<file path="src/rtl/irq_pkg.sv">
// -----------------------------------------------------------------------------
// irq_pkg
// Shared definitions for the interrupt controller:
//   - irq_reg_e      : register index on the 2-bit address A
//   - STATUS_*       : bit positions inside the STATUS read word
//   - FILTER_CNT_W   : width of the per-channel glitch-filter counter
//   - id_w()         : width of the winning-channel ID, max(1, clog2(n))
// -----------------------------------------------------------------------------
package irq_pkg;

   localparam int DATA_W = 32;

   typedef enum logic [1:0] {
      IRQ_PENDING = 2'd0,
      IRQ_MASK    = 2'd1,
      IRQ_MODE    = 2'd2,
      IRQ_STATUS  = 2'd3
   } irq_reg_e;

   // STATUS = {INT_REQ, 23'b0, IRQ_ID zero-extended to 8 bits}
   localparam int STATUS_INT_REQ_BIT = 31;
   localparam int STATUS_ID_LSB      = 0;
   localparam int STATUS_ID_W        = 8;

   localparam int FILTER_CNT_W = 8;

   function automatic int id_w(input int n_irq);
      return (n_irq > 1) ? $clog2(n_irq) : 1;
   endfunction

endpackage

</file>
<file path="src/rtl/irq_sync_filter.sv">
// -----------------------------------------------------------------------------
// irq_sync_filter
// One interrupt channel front end: SYNC_STAGES-deep synchroniser followed,
// when IRQ_GLITCH_FILTER_EN is defined, by a stability filter that moves the
// clean level only after the synchronised input has differed from it for
// FILTER_LEN consecutive cycles. Without the macro the clean level is the
// synchroniser output and no counter exists.
//
// Ports:
//   CLK    in  clock
//   RESET  in  asynchronous active-high reset
//   irq_i  in  raw request, asynchronous to CLK
//   lvl_o  out clean level, synchronous to CLK
// -----------------------------------------------------------------------------
module irq_sync_filter
   import irq_pkg::*;
#(
   parameter int SYNC_STAGES = 2,
   parameter int FILTER_LEN  = 4
) (
   input  logic CLK,
   input  logic RESET,
   input  logic irq_i,
   output logic lvl_o
);

   if (SYNC_STAGES < 2 || SYNC_STAGES > 4 || FILTER_LEN < 2 || FILTER_LEN > 255) begin : g_bad_param
      $error("irq_sync_filter: SYNC_STAGES or FILTER_LEN out of range");
   end

   logic [SYNC_STAGES-1:0] sync_q;

   // NOTE: sequential state uses non-blocking assignments so every flop
   // samples the pre-edge value of its neighbour; blocking here would
   // collapse the synchroniser chain into a single flop.
   always_ff @(posedge CLK or posedge RESET) begin
      if (RESET) begin
         sync_q <= '0;
      end else begin
         sync_q <= {sync_q[SYNC_STAGES-2:0], irq_i};
      end
   end

`ifdef IRQ_GLITCH_FILTER_EN
   localparam logic [FILTER_CNT_W-1:0] CNT_MAX = FILTER_CNT_W'(FILTER_LEN - 1);

   logic [FILTER_CNT_W-1:0] cnt_q, cnt_d;
   logic                    filt_lvl_q, filt_lvl_d;

   // Count consecutive cycles where the synchronised input disagrees with
   // the clean level; the FILTER_LEN-th disagreement flips the level. Any
   // agreement (reversion) restarts the count from zero.
   always_comb begin
      cnt_d      = '0;
      filt_lvl_d = filt_lvl_q;
      if (sync_q[SYNC_STAGES-1] != filt_lvl_q) begin
         if (cnt_q == CNT_MAX) begin
            filt_lvl_d = sync_q[SYNC_STAGES-1];
         end else begin
            cnt_d = cnt_q + 1'b1;
         end
      end
   end

   always_ff @(posedge CLK or posedge RESET) begin
      if (RESET) begin
         cnt_q      <= '0;
         filt_lvl_q <= 1'b0;
      end else begin
         cnt_q      <= cnt_d;
         filt_lvl_q <= filt_lvl_d;
      end
   end

   assign lvl_o = filt_lvl_q;
`else
   assign lvl_o = sync_q[SYNC_STAGES-1];
`endif

endmodule

</file>
<file path="src/rtl/irq_ctrl.sv">
// -----------------------------------------------------------------------------
// irq_ctrl
// N_IRQ-channel maskable interrupt controller feeding CP0. Each channel is
// synchronised (optionally glitch-filtered, macro IRQ_GLITCH_FILTER_EN),
// edge- or level-mode, and combined through a fixed-priority encoder where
// the lowest active index wins.
//
// Register window (A):
//   0 PENDING  R/W1C  edge channels: latched bits; level channels: live lvl
//   1 MASK     RW     1 = enabled
//   2 MODE     RW     1 = edge, 0 = level
//   3 STATUS   R: {INT_REQ, 23'b0, IRQ_ID[7:0]}  W: W1S into edge pending bits
//
// Ports:
//   CLK, RESET   clock, asynchronous active-high reset
//   IRQ_IN       raw requests, asynchronous
//   WE, A, WD    register write strobe, index, data
//   RD           combinational read data
//   ACK          CP0 interrupt-entry acknowledge (single-cycle pulse)
//   INT_REQ      registered interrupt request to CP0
//   IRQ_ID       registered winning channel index (holds when idle)
// -----------------------------------------------------------------------------
module irq_ctrl
   import irq_pkg::*;
#(
   parameter  int N_IRQ       = 8,
   parameter  int SYNC_STAGES = 2,
   parameter  int FILTER_LEN  = 4,
   localparam int ID_W        = id_w(N_IRQ)
) (
   input  logic              CLK,
   input  logic              RESET,
   input  logic [N_IRQ-1:0]  IRQ_IN,
   input  logic              WE,
   input  logic [1:0]        A,
   input  logic [DATA_W-1:0] WD,
   output logic [DATA_W-1:0] RD,
   input  logic              ACK,
   output logic              INT_REQ,
   output logic [ID_W-1:0]   IRQ_ID
);

   if (N_IRQ < 1 || N_IRQ > 32) begin : g_bad_n_irq
      $error("irq_ctrl: N_IRQ out of range");
   end

   logic [N_IRQ-1:0] lvl, lvl_d_q, edge_det;
   logic [N_IRQ-1:0] pend_q, pend_d;
   logic [N_IRQ-1:0] mask_q, mask_d;
   logic [N_IRQ-1:0] mode_q, mode_d;
   logic [N_IRQ-1:0] w1c, w1s, ack_clr;
   logic [N_IRQ-1:0] eff_pend, act;
   logic [N_IRQ-1:0] wd_n;
   logic             ack_q;
   logic [ID_W-1:0]  ack_id_q;
   logic             int_req_q, int_req_d;
   logic [ID_W-1:0]  irq_id_q, irq_id_d, win_id;

   // Data bits at and above N_IRQ are ignored on write.
   logic unused_wd;
   assign unused_wd = ^WD;
   assign wd_n      = WD[N_IRQ-1:0];

   // ---------------------------------------------------------------- channels
   for (genvar i = 0; i < N_IRQ; i++) begin : g_ch
      irq_sync_filter #(
         .SYNC_STAGES (SYNC_STAGES),
         .FILTER_LEN  (FILTER_LEN)
      ) u_sync_filter (
         .CLK   (CLK),
         .RESET (RESET),
         .irq_i (IRQ_IN[i]),
         .lvl_o (lvl[i])
      );
   end

   assign edge_det = lvl & ~lvl_d_q;

   // --------------------------------------------------------- register writes
   // NOTE: every signal assigned in this always_comb gets a default first,
   // so no path leaves it unassigned and no latch is inferred.
   always_comb begin
      mask_d = mask_q;
      mode_d = mode_q;
      w1c    = '0;
      w1s    = '0;
      if (WE) begin
         unique case (irq_reg_e'(A))
            IRQ_PENDING: w1c    = wd_n & mode_q;  // level bits ignore W1C
            IRQ_MASK:    mask_d = wd_n;
            IRQ_MODE:    mode_d = wd_n;
            IRQ_STATUS:  w1s    = wd_n & mode_q;  // software trigger, edge only
         endcase
      end
   end

   // ACK is registered together with the ID CP0 saw, so the clear lands one
   // edge later and INT_REQ/IRQ_ID move two edges after ACK is sampled.
   always_comb begin
      ack_clr = '0;
      for (int i = 0; i < N_IRQ; i++) begin
         if (ack_q && (ack_id_q == ID_W'(i))) begin
            ack_clr[i] = mode_q[i];
         end
      end
   end

   // Sets are OR-ed in after clears: a new edge or a W1S beats W1C/ACK on the
   // same bit. Level-mode channels keep their stored bit untouched.
   assign pend_d = (pend_q & ~(w1c | ack_clr)) | (edge_det & mode_q) | w1s;

   // -------------------------------------------------------- priority encode
   assign eff_pend = (mode_q & pend_q) | (~mode_q & lvl);
   assign act      = eff_pend & mask_q;

   always_comb begin
      win_id = '0;
      for (int i = N_IRQ - 1; i >= 0; i--) begin
         if (act[i]) begin
            win_id = ID_W'(i);
         end
      end
   end

   assign int_req_d = |act;
   assign irq_id_d  = (|act) ? win_id : irq_id_q;

   // ------------------------------------------------------------- state
   always_ff @(posedge CLK or posedge RESET) begin
      if (RESET) begin
         lvl_d_q   <= '0;
         pend_q    <= '0;
         mask_q    <= '0;
         mode_q    <= '0;
         ack_q     <= 1'b0;
         ack_id_q  <= '0;
         int_req_q <= 1'b0;
         irq_id_q  <= '0;
      end else begin
         lvl_d_q   <= lvl;
         pend_q    <= pend_d;
         mask_q    <= mask_d;
         mode_q    <= mode_d;
         ack_q     <= ACK;
         ack_id_q  <= irq_id_q;
         int_req_q <= int_req_d;
         irq_id_q  <= irq_id_d;
      end
   end

   assign INT_REQ = int_req_q;
   assign IRQ_ID  = irq_id_q;

   // --------------------------------------------------------------- read mux
   always_comb begin
      RD = '0;
      unique case (irq_reg_e'(A))
         IRQ_PENDING: RD[N_IRQ-1:0] = eff_pend;
         IRQ_MASK:    RD[N_IRQ-1:0] = mask_q;
         IRQ_MODE:    RD[N_IRQ-1:0] = mode_q;
         IRQ_STATUS: begin
            RD[STATUS_INT_REQ_BIT]            = int_req_q;
            RD[STATUS_ID_LSB +: STATUS_ID_W] = STATUS_ID_W'(irq_id_q);
         end
      endcase
   end

endmodule

</file>
<file path="config.mk">
export PLATFORM = ihp-sg13g2
export DESIGN_NAME = irq_ctrl
export DESIGN_NICKNAME = d
export VERILOG_FILES = /design/src/rtl/irq_pkg.sv /design/src/rtl/irq_sync_filter.sv /design/src/rtl/irq_ctrl.sv
export SDC_FILE = /design/constraint.sdc
export NUM_CORES = 1
export LEC_CHECK = 0
export ABC_AREA = 1
export BUFFER_PORTS_ARGS = -buffer_cell sg13g2_buf_2
export CAP_MARGIN = 5
export CORE_UTILIZATION = 35
export DETAILED_ROUTE_END_ITERATION = 8
export RECOVER_POWER = 50
export SYNTH_ARGS = -nofsm -noshare
export SYNTH_HDL_FRONTEND = slang
export SYNTH_SLANG_ARGS = --single-unit
</file>
<file path="constraint.sdc">
create_clock -name CLK -period 1.6 [get_ports CLK]
set_input_delay 0.16 -clock CLK [delete_from_list [all_inputs] [get_ports CLK]]
set_output_delay 0.16 -clock CLK [all_outputs]
set_load 0.005 [all_outputs]
</file>
==> metrics list, run 1 <==
- The number of global-route vias before repair was ~1900.
- The clock passes through at most 2 buffers.
* Pin slew with the least headroom to its limit: about 380 ps
- Adding up every negative setup slack in the final design gives 0 ps.
* Vias: 1877
* Final setup vio count: 0
- Sequential area share after synthesis: 0.608
- Count of clock tree sinks: 56
- The critical path is of the reg -> out type.
- The repair_antennas step left the layout with diodes totalling 0.
* Hold-fix buffers at CTS: 2
- Static leakage: around 470 nW
- Shortest clock period the worst path allows after layout: 1100 ps
- The congestion estimate from routability-driven global placement came to 0.484.
- At the worst endpoint, the required time is between 1000 and 1500 ps.
- The tree is rooted in a buf_4.
- Prior to clock tree synthesis, the placed netlist has a worst setup slack of 535 ps.
- Across the VDD grid, the largest voltage drop is 8.84 mV.
* Proportion of layout cells with a drive suffix above 1: 0.159
- Setup repair after global routing left no endpoint under its margin.
* Gate count of the mapped netlist: 270
- Class of the worst hold path: in -> reg
- Remaining design rule violation count: 0
* Syn_area_per_cell: ~17 um^2
* Total GRT Usage: 0.0516
* Cell area power density: approximately 640 nW/um^2
* First-pass detailed-route iteration total: 4
- Part of the cycle the worst path needs: 0.686
- Number of well taps: 0
* Combined area of all synthesized cells: ~4500 um^2
- Dividing the detail-routed wire length by the instance count gives about 24 um.
- Fmax: between 0.9 and 1 GHz
- The worst setup path is captured at an output pin.
* Post-DP HPWL: about 6300 um
- The die covers approximately 22000 um^2.
* Total of fill cells in the finished design: 786
- Headroom to the max-slew limit: 0.847
- Total number of yosys warnings: 1
- Vertical extent of the die: about 150 um
- In this run the remaining antenna-violating nets after routing total 0.
- Pin placement for this block handled 82 I/O pins.
* TritonCTS buffer count: 9
* Starting density of the core: 0.364
* Global-route wire length before repair: 12500 um
* H-tree lvl count: 3
* Resized Gates After CTS: 0
* DRT Wirelength: approximately 8100 um
- Using the TritonRoute via totals, the vias-per-cell ratio works out to 5.62.
- Relative to the synthesized area, the layout overhead comes to 14.5%.
* Core region area: about 12000 um^2
- The max-fanout violation count is 0.
- Most common library cell in the layout ignoring fill and taps: nand2_1
* Max FO, Critical Path: 4
- Total of buffers placed on input and output ports: 34
- Clock-pin slew was measured on the worst setup and hold paths at about 50 ps.
- Worst skew pair latency: 230 ps
- Status: finished, final reports clean
- Setup slack closes at roughly 500 ps.
- DRT iter0 DRCs: about 130
* Total number of placement rows: 29
- Across the run, the number of max-cap violations was 0.
* Most used cells in the layout excluding fill and tap cells: nand2_1 (69), dfrbpq_1 (56), buf_2 (35)
- The clock arrives with slightly below 5 ps of skew.
- Initial antenna violation count: 0
- Number of post-CTS setup repair buffers: 0
* CTS tree: built
- The hold violation count in the final report came to 0.
- CP Launch Type: flip-flop
- The total overflow left after global routing is 0.
- The count of final max-slew check failures was 0.
- Count of nets after finishing: 382
- Horizontal extent of the die: 149 um
* Synth unique cells: 21
- Counting flops and latches in the post-synthesis netlist gives 56.
* Largest net degree at the start of global routing: 9
- Critical path arrival: 940 ps
==> worst max-delay path, stage by stage, from the launching register on <==
cell      delay [ps]
dfrbpq_1         230
mux2_1           200
nand2_1           40
nand4_1          120
buf_2            110
==> where the power goes <==
group          switching, W  total, W  internal [W]
Clock              0.000276  0.000484      0.000207
Sequential         0.000113   0.00231       0.00219
Combinational      0.000285  0.000507      0.000223
Total              0.000674   0.00330       0.00262
==> cell usage after synthesis <==
master,n,area (um^2)
mux2_1,5,90.7
nand2_1,69,501
dfrbpq_1,56,2740
tielo,1,7.26
buf_4,2,29.0
buf_1,23,167
inv_2,1,7.26
a22oi_1,16,174
nand3_1,7,63.5
nand2b_1,1,9.07
inv_1,29,158
nor2_2,3,32.7
nand4_1,3,32.7
o21ai_1,34,308
nand2_2,2,21.8
nor2_1,6,43.5
inv_4,1,10.9
nor3_2,1,16.3
nor3_1,2,18.1
nor2b_1,6,54.4
nor2b_2,2,25.4
==> logic make-up (layout without fill, tap and decap cells) <==
family / after synthesis / in the layout / share of synthesized area
other: 1 / 23 / 0.00161
muxes: 5 / 5 / 0.0201
DFF: 56 / 56 / 0.608
buffers and inverters: 56 / 98 / 0.0824
AOI/OAI and AO/OA: 50 / 50 / 0.107
and+or+nand+nor: 102 / 102 / 0.181
==> registers in the layout, indices dropped and copies added, names as in the netlist <==
name / flops
g_ch.u_sync_filter.sync_q: 16
lvl_d_q: 8
mask_q: 8
mode_q: 8
pend_q: 8
IRQ_ID: 3
ack_id_q: 3
INT_REQ: 1
ack_q: 1
==> metrics by stage <==
step	hold WS [ps]	utilization	power [W]	instances	cell area [um^2]
floorplan	184	-	0.00262	292	4670
global placement	185	0.395	0.00281	316	4900
detailed placement	184	0.395	0.00283	316	4900
CTS	0.0604	0.408	0.00331	327	5060
global route	111	0.416	0.00347	334	5170
finish	130	0.416	0.00330	334	5170
==> per-layer routing <==
| metal | routed length [um] | global-route usage | share of wire | vias to the layer above |
|---|---|---|---|---|
| Metal2 | 4290 | 0.123 | 0.53 | 840 |
| Metal1 | - | - | - | 1011 |
| Metal4 | 174 | 0 | 0.022 | 0 |
| Metal5 | 0 | 0 | 0 | - |
| Metal3 | 3620 | 0.0870 | 0.45 | 26 |
==> area by class of cell <==
class,count,area [um^2],area share
sequential,56,2740,0.531
multi-input combinational,157,1390,0.268
timing repair buffer,58,566,0.109
inverter,31,176,0.0340
tie,23,167,0.0323
clock buffer,9,131,0.0253
==> path summary, 6_finish.rpt <==
check,startpoint,end,cells past startpoint,slack [ps]
hold / removal,WD[2],mask_q[2],3,130
hold reg to reg,g_ch[7].u_sync_filter.sync_q[0],g_ch[7].u_sync_filter.sync_q[1],0,200
setup / recovery,mode_q[2],RD[2],4,500
max in group asynchronous,RESET,mode_q[6],4,870
min in group asynchronous,RESET,mask_q[1],2,260
setup reg to reg,mode_q[7],IRQ_ID[1],6,600
(Power assumes the default switching activity.)
==> run 2: changes to the inputs <==
==> constraint.sdc (replaced) <==
create_clock -name CLK -period 1 [get_ports CLK]
set_input_delay 0.1 -clock CLK [delete_from_list [all_inputs] [get_ports CLK]]
set_output_delay 0.1 -clock CLK [all_outputs]
set_load 0.005 [all_outputs]
==> run 2 against run 1 <==
Flip-flop and latch count did not move. Largest power group unchanged. Die area unchanged. Critical path depth is the same. Non-clock buffer count up 18. Routed wire length increased by 3.9%. Count of clock-buffer cells in the layout did not move. Hold slack worse by 57 ps. Power grew 64%. Worst setup slack worse by 500 ps.
==> metrics list, run 2 (synthesized netlist as in run 1, its figures left out) <==
- Relative to the synthesized area, the layout overhead comes to 20.1%.
* Total negative slack: 0 ps
- Worst skew pair latency: between 200 and 250 ps
- Final setup vio count: 0
- Critical path arrival: roughly 900 ps
- Per-cell via count in the routed design: 5.45
* Launch point of the worst hold path: WD[4]
- Entering global routing, the biggest net connects 9 pins.
- The worst setup path is captured at an output pin.
- Pin slew with the least headroom to its limit: between 200 and 250 ps
* Startpoint of the most critical setup path: mode_q[1]
- The worst register-to-register path ends at IRQ_ID[1].
* Root cell of the clock tree: buf_4
* Vias in the first global route: about 1900
- Category of the critical setup timing path: reg -> out
- The final layout contains routed wiring with a total length of roughly 8400 um.
- The total area inside the core boundary comes to roughly 12000 um^2.
- Measured against its own limit, the worst slew margin works out to 0.901.
* Count of nets left with antenna violations after detail routing: 0
- The first global-routing pass estimated between 10000 and 15000 um of wire.
- For the worst flop-to-flop path, the logic depth is 8.
- Initial antenna violation count: 0
- Counting flops per register, the top entry is g_ch.u_sync_filter.sync_q.
* Max FO, Critical Path: 2
- Most used cells in the layout excluding fill and tap cells: nand2_1 (62), dfrbpq_1 (49), buf_2 (41)
* Number of top-level pins: slightly above 80
- VDD sags by at most slightly above 10 mV.
- TritonCTS buffer count: 9
- Leaving out fill and tap cells, the most frequent cell in the layout is nand2_1.
* Total number of placement rows: 29
* Total of buffers placed on input and output ports: 34
* Number of well taps: 0
- Setup repair after global routing could not meet its margin everywhere.
- Prior to clock tree synthesis, the placed netlist has a worst setup slack of ~36 ps.
- First-pass detailed-route iteration total: 4
- The initial utilization of the core area, before any placement, comes to 0.364.
- Part of the cycle the worst path needs: 0.996
- Count of clock tree sinks: 56
- Routability congestion estimate: 0.498
- Total of fill cells in the finished design: between 700 and 800
- Shortest clock period the worst path allows after layout: ~1000 ps
- For this design the static power due to leakage is between 400 and 500 nW.
- CP Data Required Time: approximately 900 ps
- For hold timing, the worst endpoint is mask_q[4].
* Total GRT Usage: 0.0518
- Across the run, the number of max-cap violations was 0.
- Cell area power density: 996 nW/um^2
* Fmax: about 1 GHz
- Seq. cell area: about 2800 um^2
- For this run the aggregate overflow at the end of global routing stands at 0.
- Status: finished, final reports clean
- The clock passes through at most 2 buffers.
- In this run the number of H-tree levels came out at 3.
* Post-route setup slack: just over 4 ps
* Routed WL per cell: between 20 and 25 um
- Internal reg-to-reg setup slack: roughly 20 ps
- Area of combinational cells with multiple inputs: ~1400 um^2
* Vias: around 1900
* Final hold viol count: 0
* Clk pin slew, worst setup/hold paths: 50 ps
- The die is approximately 150 um tall.
- The max-fanout violation count was 0.
- The register with the most flip-flops in the layout has 16 of them.
- Remaining design rule violation count: 0
- Depth of the worst hold-timing path: 3
- Clock skew: about 6 ps
* CTS tree: built
- Once detailed placement completed, the half-perimeter wirelength came to roughly 6300 um.
- CP Launch Type: flip-flop
- In this run the critical register-to-register path is launched from mode_q[2].
- The die is approximately 150 um wide.
- The detailed router finished its first iteration with between 100 and 150 violations.
- Class of the worst hold path: in -> reg
- The repair_antennas step left the layout with diodes totalling 0.
- Count of nets after finishing: 400
* Floorplan die area: 22100 um^2
* Proportion of layout cells with a drive suffix above 1: 0.236
- Final number of max-transition violations: 0
run 2: cell count changes in the layout (fill, tap and decap cells not counted), moves of 2 or more:
cell / before / now
nand2_1: 69 / 62
dfrbpq_2: 0 / 7
buf_4: 9 / 13
buf_2: 35 / 41
nand2_2: 2 / 9
buf_1: 14 / 21
dfrbpq_1: 56 / 49
nor2_2: 3 / 5
nor2_1: 6 / 4
run 2: critical path, stage by stage (launching register included):
cell	delay [ps]
dfrbpq_2	200
mux2_1	190
nand2_2	40
nand4_1	120
buf_2	120
run 2: how the worst max path moves through the flow:
stage | endpoint | slack (ps) | depth (start not counted)
after CTS | RD[2] | -20 | 4
final | RD[1] | 4 | 4
after floorplan | IRQ_ID[1] | 170 | 6
after global placement | IRQ_ID[0] | 50 | 10
after detailed placement | IRQ_ID[1] | 40 | 6
after global routing | RD[2] | -80 | 4
run 2: final cells by class:
class,count,share of cell area
clock buffers,9,0.0241
inverters,31,0.0335
multi-input cells,157,0.264
flip-flops and latches,56,0.509
tie cells,23,0.0308
repair buffers,76,0.139
run 2: repair_timing:
| item | in CTS | in global routing |
|---|---|---|
| setup buffers | 3 | 9 |
| setup endpoints to repair | 3 | 11 |
| hold endpoints to repair | 9 | 0 |
| gates resized for setup | 3 | 18 |
| hold buffers | 9 | 0 |
| pin swaps | 0 | 5 |
run 2: report_power, final:
group,switching (W),internal [W]
logic,0.000494,0.000409
clock network,0.000460,0.000332
registers,0.000180,0.00352
run 2: stage by stage:
stage	util	area [um^2]	hold WS, ps	power (W)	std cells
2_1_floorplan	-	4680	132	0.00419	292
3_3_place_gp	0.403	5010	184	0.00451	322
3_5_place_dp	0.403	5010	184	0.00454	322
4_1_cts	0.428	5310	62.5	0.00535	343
5_1_grt	0.436	5420	51.0	0.00564	352
6_report	0.436	5420	73.4	0.00540	352
run 2: routing by layer:
| metal | routed length, um | GRT usage |
|---|---|---|
| Metal2 | 4500 | 0.124 |
| Metal3 | 3630 | 0.0868 |
| Metal4 | 254 | 0 |
| Metal5 | 21 | 0 |
